==> src/rtl/i2c_pkg.sv <==
// Shared definitions for the I2C master: register map, bus width defaults
// and command-register bit positions decoded by the I2C core.
package i2c_pkg;

   localparam int DEFAULT_DATA_W = 8;
   localparam int DEFAULT_ADDR_W = 8;

   localparam logic [7:0] ADDR_PRESCALER  = 8'h00;
   localparam logic [7:0] ADDR_CMD        = 8'h01;
   localparam logic [7:0] ADDR_TRANSMIT   = 8'h02;
   localparam logic [7:0] ADDR_RECEIVE    = 8'h03;
   localparam logic [7:0] ADDR_ADDRESS_RW = 8'h04;
   localparam logic [7:0] ADDR_STATUS     = 8'h05;

   // Bit positions inside the cmd register, as decoded by the I2C core
   localparam int CMD_START_BIT = 7;
   localparam int CMD_STOP_BIT  = 6;
   localparam int CMD_READ_BIT  = 5;
   localparam int CMD_WRITE_BIT = 4;
   localparam int CMD_NACK_BIT  = 3;
   localparam int CMD_IACK_BIT  = 0;

endpackage

==> src/rtl/i2c_register_block.sv <==
// APB3 register file for the I2C master: config registers, TX push and RX pop strobes.
// Latency: reads are combinational in the access phase; register updates and FIFO pulses land one cycle after the access.
// Backpressure: none; pready_o is asserted on every access (zero wait states).
module i2c_register_block
   import i2c_pkg::*;
#(
   parameter int DATA_W = DEFAULT_DATA_W,
   parameter int ADDR_W = DEFAULT_ADDR_W,
   parameter logic [DATA_W-1:0] PRESCALER_RST = '0
) (
   input  logic              pclk_i,
   input  logic              preset_i,
   input  logic              psel_i,
   input  logic              penable_i,
   input  logic              pwrite_i,
   input  logic [ADDR_W-1:0] paddr_i,
   input  logic [DATA_W-1:0] pwdata_i,
   output logic [DATA_W-1:0] prdata_o,
   output logic              pready_o,
   input  logic [DATA_W-1:0] receive_i,
   input  logic [DATA_W-1:0] status_i,
   output logic [DATA_W-1:0] prescaler_o,
   output logic [DATA_W-1:0] cmd_o,
   output logic [DATA_W-1:0] address_rw_o,
   output logic [DATA_W-1:0] transmit_o,
   output logic              tx_fifo_write_enable_o,
   output logic              rx_fifo_read_enable_o
);

   logic acc;
   logic wr_acc;
   logic rd_acc;

   assign acc      = psel_i & penable_i;
   assign wr_acc   = acc & pwrite_i;
   assign rd_acc   = acc & ~pwrite_i;
   assign pready_o = acc;

   // Reset wins over a coinciding access, so a dropped transfer never pulses a FIFO
   always_ff @(posedge pclk_i) begin
      if (preset_i) begin
         prescaler_o            <= PRESCALER_RST;
         cmd_o                  <= '0;
         address_rw_o           <= '0;
         transmit_o             <= '0;
         tx_fifo_write_enable_o <= 1'b0;
         rx_fifo_read_enable_o  <= 1'b0;
      end else begin
         tx_fifo_write_enable_o <= wr_acc && (paddr_i == ADDR_W'(ADDR_TRANSMIT));
         rx_fifo_read_enable_o  <= rd_acc && (paddr_i == ADDR_W'(ADDR_RECEIVE));
         if (wr_acc) begin
            case (paddr_i)
               ADDR_W'(ADDR_PRESCALER):  prescaler_o  <= pwdata_i;
               ADDR_W'(ADDR_CMD):        cmd_o        <= pwdata_i;
               ADDR_W'(ADDR_TRANSMIT):   transmit_o   <= pwdata_i;
               ADDR_W'(ADDR_ADDRESS_RW): address_rw_o <= pwdata_i;
               default: ;
            endcase
         end
      end
   end

   // Read mux is valid from the setup phase onward so the master sees stable data
   always_comb begin
      prdata_o = '0;
      if (psel_i && !pwrite_i) begin
         case (paddr_i)
            ADDR_W'(ADDR_PRESCALER):  prdata_o = prescaler_o;
            ADDR_W'(ADDR_CMD):        prdata_o = cmd_o;
            ADDR_W'(ADDR_TRANSMIT):   prdata_o = transmit_o;
            ADDR_W'(ADDR_RECEIVE):    prdata_o = receive_i;
            ADDR_W'(ADDR_ADDRESS_RW): prdata_o = address_rw_o;
            ADDR_W'(ADDR_STATUS):     prdata_o = status_i;
            default:                  prdata_o = '0;
         endcase
      end
   end

endmodule

==> config.mk <==
export PLATFORM = asap7
export DESIGN_NAME = i2c_register_block
export DESIGN_NICKNAME = d
export VERILOG_FILES = /design/src/rtl/i2c_pkg.sv /design/src/rtl/i2c_register_block.sv
export SDC_FILE = /design/constraint.sdc
export NUM_CORES = 1
export LEC_CHECK = 0
export BUFFER_PORTS_ARGS = -buffer_cell BUFx2_ASAP7_75t_R
export CORE_MARGIN = 1
export CORE_UTILIZATION = 51
export CORNER = TC
export DETAILED_ROUTE_END_ITERATION = 6
export PLACE_DENSITY = 0.85
export SYNTH_ARGS = -nofsm -noshare
export SYNTH_HDL_FRONTEND = slang
export SYNTH_SLANG_ARGS = --single-unit
==> constraint.sdc <==
# times in ps, capacitances in fF
create_clock -name pclk_i -period 300 [get_ports pclk_i]
set_clock_uncertainty 5 [all_clocks]
set_input_delay 45 -clock pclk_i [delete_from_list [all_inputs] [get_ports pclk_i]]
set_output_delay 45 -clock pclk_i [all_outputs]
set_load 2 [all_outputs]
==> results.ini, run 1 <==
[run_status]
status=completed

[global_routing]
grt_max_degree=21
grt_pass1_wl_um=1010
grt-ovfl-total=0
gr-usage-m3_pct=14.5
busiest_layer=M2
grt_use_m4_pct=3.26
use_m2_pct=21.2
grt_pass1_vias=2292
grtUsageTotal_pct=8.71

[timing]
finalSetupViolCount=0
period_share_pct=98.2
finalHoldViolCount=0
min_period_ps=295
max_slew_margin_pct=67.9
tns_ps=0
tightestPinTransition_ps=103
fmax_mhz=3390
maxSlewViolCount=0
rsz0062_at_grt=yes

[detailed_routing]
dr_wl_m4_um=78
vias=2483
avgRoutedWirePerCell_um=1.70
ant_nets=0
drtPass1Iterations=4
avgViaCountPerCell=6.52
m2_length_um=260
route.detailed.drc=0
wl_um=648
dr_wl_m3_um=266
dr.first_iter.drc_count=64

[yosys]
synth.net_count=283
ys_top_cells_by_count=NAND2x1, INVx1, DFFHQNx1, OA211x2, OA21x2
synth-seq-area-share_pct=34.1
yosysUniqueCellTypes=21
ys_top_cells_by_area=DFFHQNx1, NAND2x1, OA211x2
synth_area_leader_cell=DFFHQNx1
netlist_instances=246
netlist.area_leader.share_pct=34.1
yosys_warnings=1
synth.most_common_cell=NAND2x1
synth_seq_cells=34
ys.flop_type=DFFHQNx1
syn_area_per_cell_um2=0.118
ys_async_sr_fraction_pct=0
synth_area_um2=29.1

[clock_tree]
cts_buffers=5
cts_tree=built
htreeDepth=2
ctsLongestPathBuffers=2
worstSkewPairLatency_ps=52
cts_sinks=34
clkTransAtPathRegs_ps=34
postCtsHoldBufs=0
cts_root_buffer=BUFx2

[place]
dp_hpwl_um=504
place_congestion=0.577
place_inst=370
portBuffers=79
placedInstanceArea_um2=35.5

[layout]
stdcell_count=381
area_growth_syn_to_layout_pct=27.9
fillers=309
drive_gt1_share_pct=53.2
antennaDiodeCount=0
final_cell_area_um2=37.2
nets=364
multi_input_area_um2=15.3
seqCellArea_um2=9.91

[power_and_ir_drop]
p_total_uw=293
ir_drop_mv=2.93
power_density_nw_per_um2=7870
power.leakage_nw=39.8

[critical_path]
crit_required_ps=250
arrival_ps=245
max_stage_delay_ps=62
critPathKind=reg -> out
crit_path_cell_trace=NAND2x1 -> OA211x2 -> AO32x1 -> OA211x2 -> BUFx6f
crit_slowest_cell=DFFHQNx1
cp_max_fo=2
cp_common_cell=OA211x2
cp-start-kind=flip-flop
endpoint_kind=primary output

[worst_hold_path]
hold_class=in -> reg

[die]
chipWidth_um=9.55
rows=27
dieHeight_um=9.55
io_pins=80
start_util_pct=53.1
dieArea_um2=91.2
fp.coreArea_um2=54.7

[run]
drv_cap=0

[cell families after synthesis]
logic type / Yosys count / share of synthesized area (%)
simple gates: 87 / 27.2
compound gates: 65 / 25.5
buf+inv: 60 / 13.1
flops: 34 / 34.1
[metal layers]
| metal | vias to the layer above | share of wire [%] |
|---|---|---|
| M1 | 996 | - |
| M2 | 1229 | 40 |
| M3 | 206 | 41 |
| M4 | 52 | 12 |
| M5 | 0 | 6.6 |
| M6 | 0 | 0 |
| M7 | - | 0 |
[where the power goes]
part	switching [mW]	internal [mW]	leakage, nW
logic	0.0150	0.0132	30.6
clock network	0.0482	0.0830	1.77
registers	0.0000913	0.133	7.43
total	0.0633	0.229	39.8
[final timing paths]
kind,start,to,cells past startpoint,slack (ps)
hold / removal,preset_i,tx_fifo_write_enable_o,3,9
hold reg to reg,address_rw_o[7],address_rw_o[7],2,78
setup reg to reg,prescaler_o[2],prescaler_o[2],3,163
setup / recovery,cmd_o[7],prdata_o[7],5,5
[worst max-delay path: cells and delay by family (launching register included)]
family	cells	cell delay [ps]
compound gates	3	101
flops	1	62
buf+inv	1	19
simple gates	1	11
[area by class of cell]
cell class                 instances  share of cell area (%)
multi-input combinational        152                    41.3
timing repair buffer              93                    19.6
inverter                          41                    4.86
tap                               54                    4.24
sequential                        34                    26.7
clock buffer                       7                    3.33
[per-stage QoR]
| step | utilization [%] | setup slack, ps | hold slack (ps) |
|---|---|---|---|
| 5_1_grt | 67.9 | -1.70 | 5.75 |
| 2_1_floorplan | - | 22.0 | 42.8 |
| 3_5_place_dp | 64.9 | 1.18 | 70.4 |
| 3_3_place_gp | 64.9 | 4.81 | 70.5 |
| 6_report | 67.9 | 5.41 | 8.87 |
| 4_1_cts | 67.3 | 1.84 | 7.32 |
[layout by cell type, fill, tap and decap left out]
cell	count
BUFx2	83
NAND2x1	54
INVx1	40
OA211x2	34
DFFHQNx1	34
OA21x2	21
BUFx3	10
OR2x2	8
OR3x1	8
OA33x2	7
OR5x1	6
BUFx6f	5
AND2x2	3
OR4x1	2
NOR2x1	2
AO21x1	2
AND4x1	2
BUFx24	2
INVx2	1
AND3x1	1
AO32x1	1
NAND3x1	1
[repair_timing]
action / CTS / global route
endpoints found under the setup margin: 7 / 8
setup buffers: 1 / 3
gates resized for setup: 1 / 2
pin swaps: 0 / 2
[flip-flops by register name (all words and copies together) (netlist names)]
name                    count
cmd_o                       8
rx_fifo_read_enable_o       1
tx_fifo_write_enable_o      1
transmit_o                  8
prescaler_o                 8
address_rw_o                8
No activity file was read; power rests on OpenSTA's default activity.
==> run 2: changes to the inputs <==
==> constraint.sdc (replaced) <==
# times in ps, capacitances in fF
create_clock -name pclk_i -period 330 [get_ports pclk_i]
set_clock_uncertainty 5 [all_clocks]
set_input_delay 49.5 -clock pclk_i [delete_from_list [all_inputs] [get_ports pclk_i]]
set_output_delay 49.5 -clock pclk_i [all_outputs]
set_load 2 [all_outputs]
==> results.ini, run 2 (synthesis gave the netlist of run 1 again) <==
[critical_path]
crit_slowest_cell=OR5x1  ; was DFFHQNx1
crit_buf_inv=2  ; was 1
cp_common_cell=BUFx2  ; was OA211x2
critical_path.top_delay_family=simple AND/OR/NAND/NOR gates  ; was compound AO/OA/AOI/OAI gates
ff2ff_path_depth=2  ; was 3
cp-start-kind=primary input  ; was flip-flop
crit_path_cell_trace=BUFx2 -> OR5x1 -> OR2x2 -> OA33x2 -> NAND2x1 -> BUFx2  ; was NAND2x1 -> OA211x2 -> AO32x1 -> OA211x2 -> BUFx6f
path_depth=6  ; was 5
crit_end=prdata_o[0]  ; was prdata_o[7]
timing.rr.end=cmd_o[4]  ; was prescaler_o[2]
cp_max_fo=8  ; was 2
max_stage_delay_ps=69  ; was 62 ps
arrival_ps=260  ; was 245 ps
rrSetupSlack_ps=201  ; was 163 ps
crit_path_start=paddr_i[7]  ; was cmd_o[7]
crit_required_ps=276  ; was 250 ps
critPathKind=in -> out  ; was reg -> out
endpoint_kind=primary output  ; unchanged
r2r-start=cmd_o[4]  ; was prescaler_o[2]

[global_routing]
grt_max_degree=21  ; unchanged
grt_pass1_wl_um=996  ; was 1010 um
grt_pass1_vias=2370  ; was 2292
grtUsageTotal_pct=8.63  ; was 8.71%
grt-ovfl-total=0  ; unchanged

[clock_tree]
postCtsHoldBufs=0  ; unchanged
htreeDepth=2  ; unchanged
cts_tree=built  ; unchanged
cts_root_buffer=BUFx2  ; unchanged
clkTransAtPathRegs_ps=33  ; was 34 ps
ctsLongestPathBuffers=2  ; unchanged
cts_sinks=34  ; unchanged
cts_buffers=5  ; unchanged
ctsResizeCount=0  ; was 1
worstSkewPairLatency_ps=53  ; was 52 ps
cts_setup_buffers=0  ; was 1

[place]
place_congestion=0.553  ; was 0.577
dp_hpwl_um=495  ; was 504 um
portBuffers=79  ; unchanged

[timing]
maxSlewViolCount=0  ; unchanged
tns_ps=0  ; unchanged
rsz0062_at_grt=no  ; was yes
fmax_mhz=3180
tightestPinTransition_ps=108  ; was 103 ps
min_period_ps=314
period_share_pct=95.2
max_slew_margin_pct=66.1  ; was 67.9%
finalSetupViolCount=0  ; unchanged
finalHoldViolCount=0  ; unchanged

[run]
drv_cap=0  ; unchanged

[die]
chipWidth_um=9.55  ; unchanged
io_pins=80  ; unchanged
fp.coreArea_um2=54.7  ; unchanged
dieArea_um2=91.2  ; unchanged
rows=27  ; unchanged
start_util_pct=53.1  ; unchanged
dieHeight_um=9.55  ; unchanged

[layout]
area_growth_syn_to_layout_pct=24.8  ; was 27.9%
antennaDiodeCount=0  ; unchanged
drive_gt1_share_pct=52.2  ; was 53.2%
final_common_cell=BUFx2  ; unchanged
fillers=331  ; was 309
nets=358  ; was 364
final_cell_mix=BUFx2, NAND2x1, INVx1  ; unchanged

[detailed_routing]
dr.first_iter.drc_count=67  ; was 64
vias=2449  ; was 2483
avgViaCountPerCell=6.51  ; was 6.52
drtPass1Iterations=4  ; unchanged
wl_um=632  ; was 648 um
dr_wl_m3_um=272  ; was 266 um
avgRoutedWirePerCell_um=1.68  ; was 1.70 um
m2_length_um=235  ; was 260 um
dr_wl_m4_um=79  ; was 78 um
route.detailed.drc=0  ; unchanged
ant_nets=0  ; unchanged

[run_status]
status=completed  ; unchanged

[power_and_ir_drop]
power_density_nw_per_um2=6960  ; was 7870 nW/um^2
combPwrFrac_pct=10.1  ; was 9.6%
p_total_uw=253  ; was 293 uW
p_int_uw=196  ; was 229 uW
power_frac_clock_pct=41.9  ; was 44.8%
p_switching_uw=56.2  ; was 63.3 uW
p_sw_share_pct=22.3  ; was 21.7%
power.leakage_nw=37.3  ; was 39.8 nW
ir_drop_mv=2.60  ; was 2.93 mV
seqPwrFrac_pct=47.9  ; was 45.5%

[worst_hold_path]
hold_class=in -> reg  ; unchanged

[run 2: changes by cell type in the layout (fill, tap and decap cells not counted), sizes merged]
| cell | previous run | this run |
|---|---|---|
| BUF | 100 | 95 |
[run 2: cell type report]
type	instances	area [um^2]	share of cell area, %
multi-input combinational	152	15.3	42.3
sequential	34	9.91	27.3
timing repair buffer	87	6.52	18.0
inverter	41	1.79	4.95
tap	54	1.57	4.34
clock buffer	8	1.12	3.10
[run 2: power groups by stage]
stage	clock (mW)	sequential, mW	combinational (mW)
detailed placement	0	0.127	0.0253
floorplan	0	0.127	0.0145
global route	0.110	0.121	0.0267
global placement	0	0.127	0.0251
CTS	0.106	0.121	0.0254
finish	0.106	0.121	0.0256
[run 2: worst min-delay path by stage]
stage,start,to,depth (start not counted)
finish,preset_i,tx_fifo_write_enable_o,3
floorplan,paddr_i[1],rx_fifo_read_enable_o,1
detailed placement,preset_i,tx_fifo_write_enable_o,3
global placement,preset_i,tx_fifo_write_enable_o,3
global route,preset_i,tx_fifo_write_enable_o,3
CTS,preset_i,tx_fifo_write_enable_o,3
[run 2: per-stage QoR]
stage                     utilization, %  hold WS (ps)  setup WS [ps]  instances  cell area (um^2)
after floorplan                        -          47.3           47.5        246              29.1
after global placement              64.2          75.0           15.7        368              35.1
after detailed placement            64.2          75.5           15.2        368              35.1
after CTS                           66.3          13.4           15.2        376              36.3
after global routing                66.3          13.9           7.71        376              36.3
final                               66.3          13.4           15.8        376              36.3
[run 2: metal layers]
| metal | vias up | GRT usage (%) | part of all wire, % |
|---|---|---|---|
| M4 | 51 | 3.40 | 13 |
| M6 | 0 | 0 | 0 |
| M3 | 188 | 15.8 | 43 |
| M2 | 1225 | 19.0 | 37 |
| M1 | 985 | - | - |
| M7 | - | 0 | 0 |
| M5 | 0 | 4.13 | 6.8 |
[run 2: worst reg2reg max path, stage delays in order, from the launching register on]
cell and delay (ps):
DFFHQNx1 68, NAND2x1 20, OA211x2 28
==> run 3: changes to the inputs <==
--- a/config.mk
+++ b/config.mk
@@ -5,12 +5,14 @@
 export SDC_FILE = /design/constraint.sdc
 export NUM_CORES = 1
 export LEC_CHECK = 0
+export ABC_AREA = 1
 export BUFFER_PORTS_ARGS = -buffer_cell BUFx2_ASAP7_75t_R
 export CORE_MARGIN = 1
-export CORE_UTILIZATION = 51
+export CORE_UTILIZATION = 54
 export CORNER = TC
 export DETAILED_ROUTE_END_ITERATION = 6
-export PLACE_DENSITY = 0.85
+export MAX_ROUTING_LAYER = M5
+export PLACE_DENSITY = 0.87
 export SYNTH_ARGS = -nofsm -noshare
 export SYNTH_HDL_FRONTEND = slang
 export SYNTH_SLANG_ARGS = --single-unit
==> results.ini, run 3 <==
[run_status]
status=completed  ; unchanged

[clock_tree]
postCtsHoldBufs=0  ; unchanged
htreeDepth=2  ; unchanged
clkTransAtPathRegs_ps=33  ; about the same
cts_tree=built  ; unchanged
cts_root_buffer=BUFx2  ; unchanged
worstSkewPairLatency_ps=51  ; was 53 ps
ctsResizeCount=0  ; unchanged
cts_setup_buffers=0  ; unchanged
cts_sinks=34  ; unchanged
cts_buffers=5  ; unchanged
ctsLongestPathBuffers=2  ; unchanged

[critical_path]
r2r-start=cmd_o[7]  ; was cmd_o[4]
arrival_ps=264  ; was 260 ps
ff2ff_path_depth=2  ; unchanged
rrSetupSlack_ps=203  ; was 201 ps
endpoint_kind=primary output  ; unchanged
cp_max_fo=7  ; was 8
cp_common_cell=NOR2x1  ; was BUFx2
crit_required_ps=276  ; about the same
crit_buf_inv=3  ; was 2
crit_path_cell_trace=BUFx2 -> NOR2x1 -> INVx1 -> NOR2x1 -> NAND3x1 -> NAND2x1 -> NOR2x1 -> AOI21x1 -> BUFx2  ; was BUFx2 -> OR5x1 -> OR2x2 -> OA33x2 -> NAND2x1 -> BUFx2
timing.rr.end=cmd_o[7]  ; was cmd_o[4]
cp-start-kind=primary input  ; unchanged
crit_slowest_cell=NOR2x1  ; was OR5x1
critPathKind=in -> out  ; unchanged
critical_path.top_delay_family=simple AND/OR/NAND/NOR gates  ; unchanged
max_stage_delay_ps=50  ; was 69 ps

[timing]
max_slew_margin_pct=64.7  ; was 66.1%
period_share_pct=96.6  ; was 95.2%
tns_ps=0  ; unchanged
tightestPinTransition_ps=113  ; was 108 ps
finalSetupViolCount=0  ; unchanged
rsz0062_at_grt=no  ; unchanged
fin_ws_ps=11.1  ; was 15.8 ps
maxSlewViolCount=0  ; unchanged
finalHoldViolCount=0  ; unchanged
min_period_ps=319  ; was 314 ps
fmax_mhz=3140  ; was 3180 MHz

[detailed_routing]
dr.first_iter.drc_count=39  ; was 67
wl_um=770  ; was 632 um
route.detailed.drc=0  ; unchanged
avgRoutedWirePerCell_um=1.79  ; was 1.68 um
vias=2629  ; was 2449
avgViaCountPerCell=6.13  ; was 6.51
drtPass1Iterations=4  ; unchanged
ant_nets=0  ; unchanged

[yosys]
synth_area_leader_cell=DFFHQNx1  ; unchanged
synth_area_um2=36.2  ; was 29.1 um^2
yosysUniqueCellTypes=19  ; was 21
synth.net_count=324  ; was 283
ys_top_cells_by_count=INVx1, NOR3x1, DFFHQNx1  ; was NAND2x1, INVx1, DFFHQNx1, OA211x2, OA21x2
netlist_instances=287  ; was 246
netlist.area_leader.share_pct=27.4  ; was 34.1%
ys.flop_type=DFFHQNx1  ; unchanged
synth.most_common_cell=INVx1  ; was NAND2x1
ys_top_cells_by_area=DFFHQNx1, NOR3x1, AOI21x1  ; was DFFHQNx1, NAND2x1, OA211x2
synth_seq_cells=34  ; unchanged
synth-seq-area-share_pct=27.4  ; was 34.1%
syn_area_per_cell_um2=0.126  ; was 0.118 um^2
ys_async_sr_fraction_pct=0  ; unchanged
yosys_warnings=1  ; unchanged

[power_and_ir_drop]
seqPwrFrac_pct=52.5  ; was 47.9%
ir_drop_mv=1.51  ; was 2.60 mV
p_switching_uw=62.8  ; was 56.2 uW
power_frac_clock_pct=33.3  ; was 41.9%
power_density_nw_per_um2=5240  ; was 6960 nW/um^2
power.leakage_nw=36.3  ; was 37.3 nW
p_int_uw=168  ; was 196 uW
p_sw_share_pct=27.2  ; was 22.3%
combPwrFrac_pct=14.2  ; was 10.1%

[layout]
area_growth_syn_to_layout_pct=21.7  ; was 24.8%
seqCellArea_um2=9.91  ; unchanged
fillers=341  ; was 331
final_cell_mix=BUFx2, INVx1, NOR3x1  ; was BUFx2, NAND2x1, INVx1
antennaDiodeCount=0  ; unchanged
multi_input_area_um2=22.3  ; was 15.3 um^2
nets=405  ; was 358
final_common_cell=BUFx2  ; unchanged
drive_gt1_share_pct=35.0  ; was 52.2%

[die]
fp.coreArea_um2=66.0  ; was 54.7 um^2
dieHeight_um=10.2  ; was 9.55 um
dieArea_um2=104  ; was 91.2 um^2
io_pins=80  ; unchanged
chipWidth_um=10.2  ; was 9.55 um
start_util_pct=54.8  ; was 53.1%
rows=30  ; was 27

[worst_hold_path]
hold_class=in -> reg  ; unchanged
hp-start=penable_i  ; was preset_i
min_path_cells=2  ; was 3
min_to=rx_fifo_read_enable_o  ; was tx_fifo_write_enable_o

[run]
drv_cap=0  ; unchanged

[global_routing]
grt-ovfl-total=0  ; unchanged
grt_pass1_vias=2648  ; was 2370
grtUsageTotal_pct=12.5  ; was 8.63%
grt_max_degree=26  ; was 21
grt_pass1_wl_um=1220  ; was 996 um

[place]
place_congestion=0.675  ; was 0.553
portBuffers=79  ; unchanged
dp_hpwl_um=646  ; was 495 um
post-place-ws_ps=16.7  ; was 15.2 ps

run 3: changes by cell type in the layout (fill, tap and decap cells not counted), moves of 14 or more:
cell / change
NOR3x1: +40
INVx1: +24
OA211x2: -34
AOI21x1: +33
NAND2x1: -39
NOR2x1: +20
NAND3x1: +14
run 3: worst max path at each step:
stage	cells past startpoint	endpoint	from	slack, ps
5_1_grt	9	prdata_o[6]	paddr_i[1]	3
6_report	9	prdata_o[3]	paddr_i[1]	11
3_3_place_gp	9	prdata_o[4]	paddr_i[1]	21
3_5_place_dp	9	prdata_o[3]	paddr_i[1]	17
4_1_cts	9	prdata_o[3]	paddr_i[1]	14
2_1_floorplan	8	prdata_o[5]	paddr_i[6]	52
run 3: per-stage QoR:
stage	utilization, %	cell area (um^2)	instances	hold slack (ps)	power, mW
after global routing	66.7	44.0	429	6.95	0.236
after global placement	65.5	43.3	421	61.1	0.159
after CTS	66.7	44.0	429	10.1	0.231
final	66.7	44.0	429	10.3	0.231
after detailed placement	65.5	43.3	421	62.7	0.159
after floorplan	-	36.2	287	51.3	0.147
run 3: kinds of logic (layout without fill, tap and decap cells):
kind of cell           after synthesis  after routing  share of synthesized area [%]
DFF                                 34             34                           27.4
and+or+nand+nor                    110            110                           40.3
buffers and inverters               78            160                           10.9
AOI/OAI and AO/OA                   65             65                           21.4
run 3: area by class of cell:
class | instances | area share (%)
sequential | 34 | 22.5
timing repair buffer | 85 | 14.4
tap | 60 | 3.97
clock buffer | 8 | 1.72
inverter | 67 | 6.72
multi-input combinational | 175 | 50.7
run 3: metal layers:
metal	share of wire, %	routed length [um]	track usage, %
M2	36	275	19.7
M3	49	381	19.9
M4	7.7	59	2.34
M5	6.9	53	4.53
M6	0	0	-
M7	0	0	-
run 3: power groups by stage:
stage / sequential [mW] / combinational (mW) / clock (mW)
floorplan: 0.127 / 0.0202 / 0
global route: 0.121 / 0.0340 / 0.0807
finish: 0.121 / 0.0326 / 0.0768
CTS: 0.121 / 0.0327 / 0.0774
detailed placement: 0.127 / 0.0326 / 0
global placement: 0.127 / 0.0324 / 0
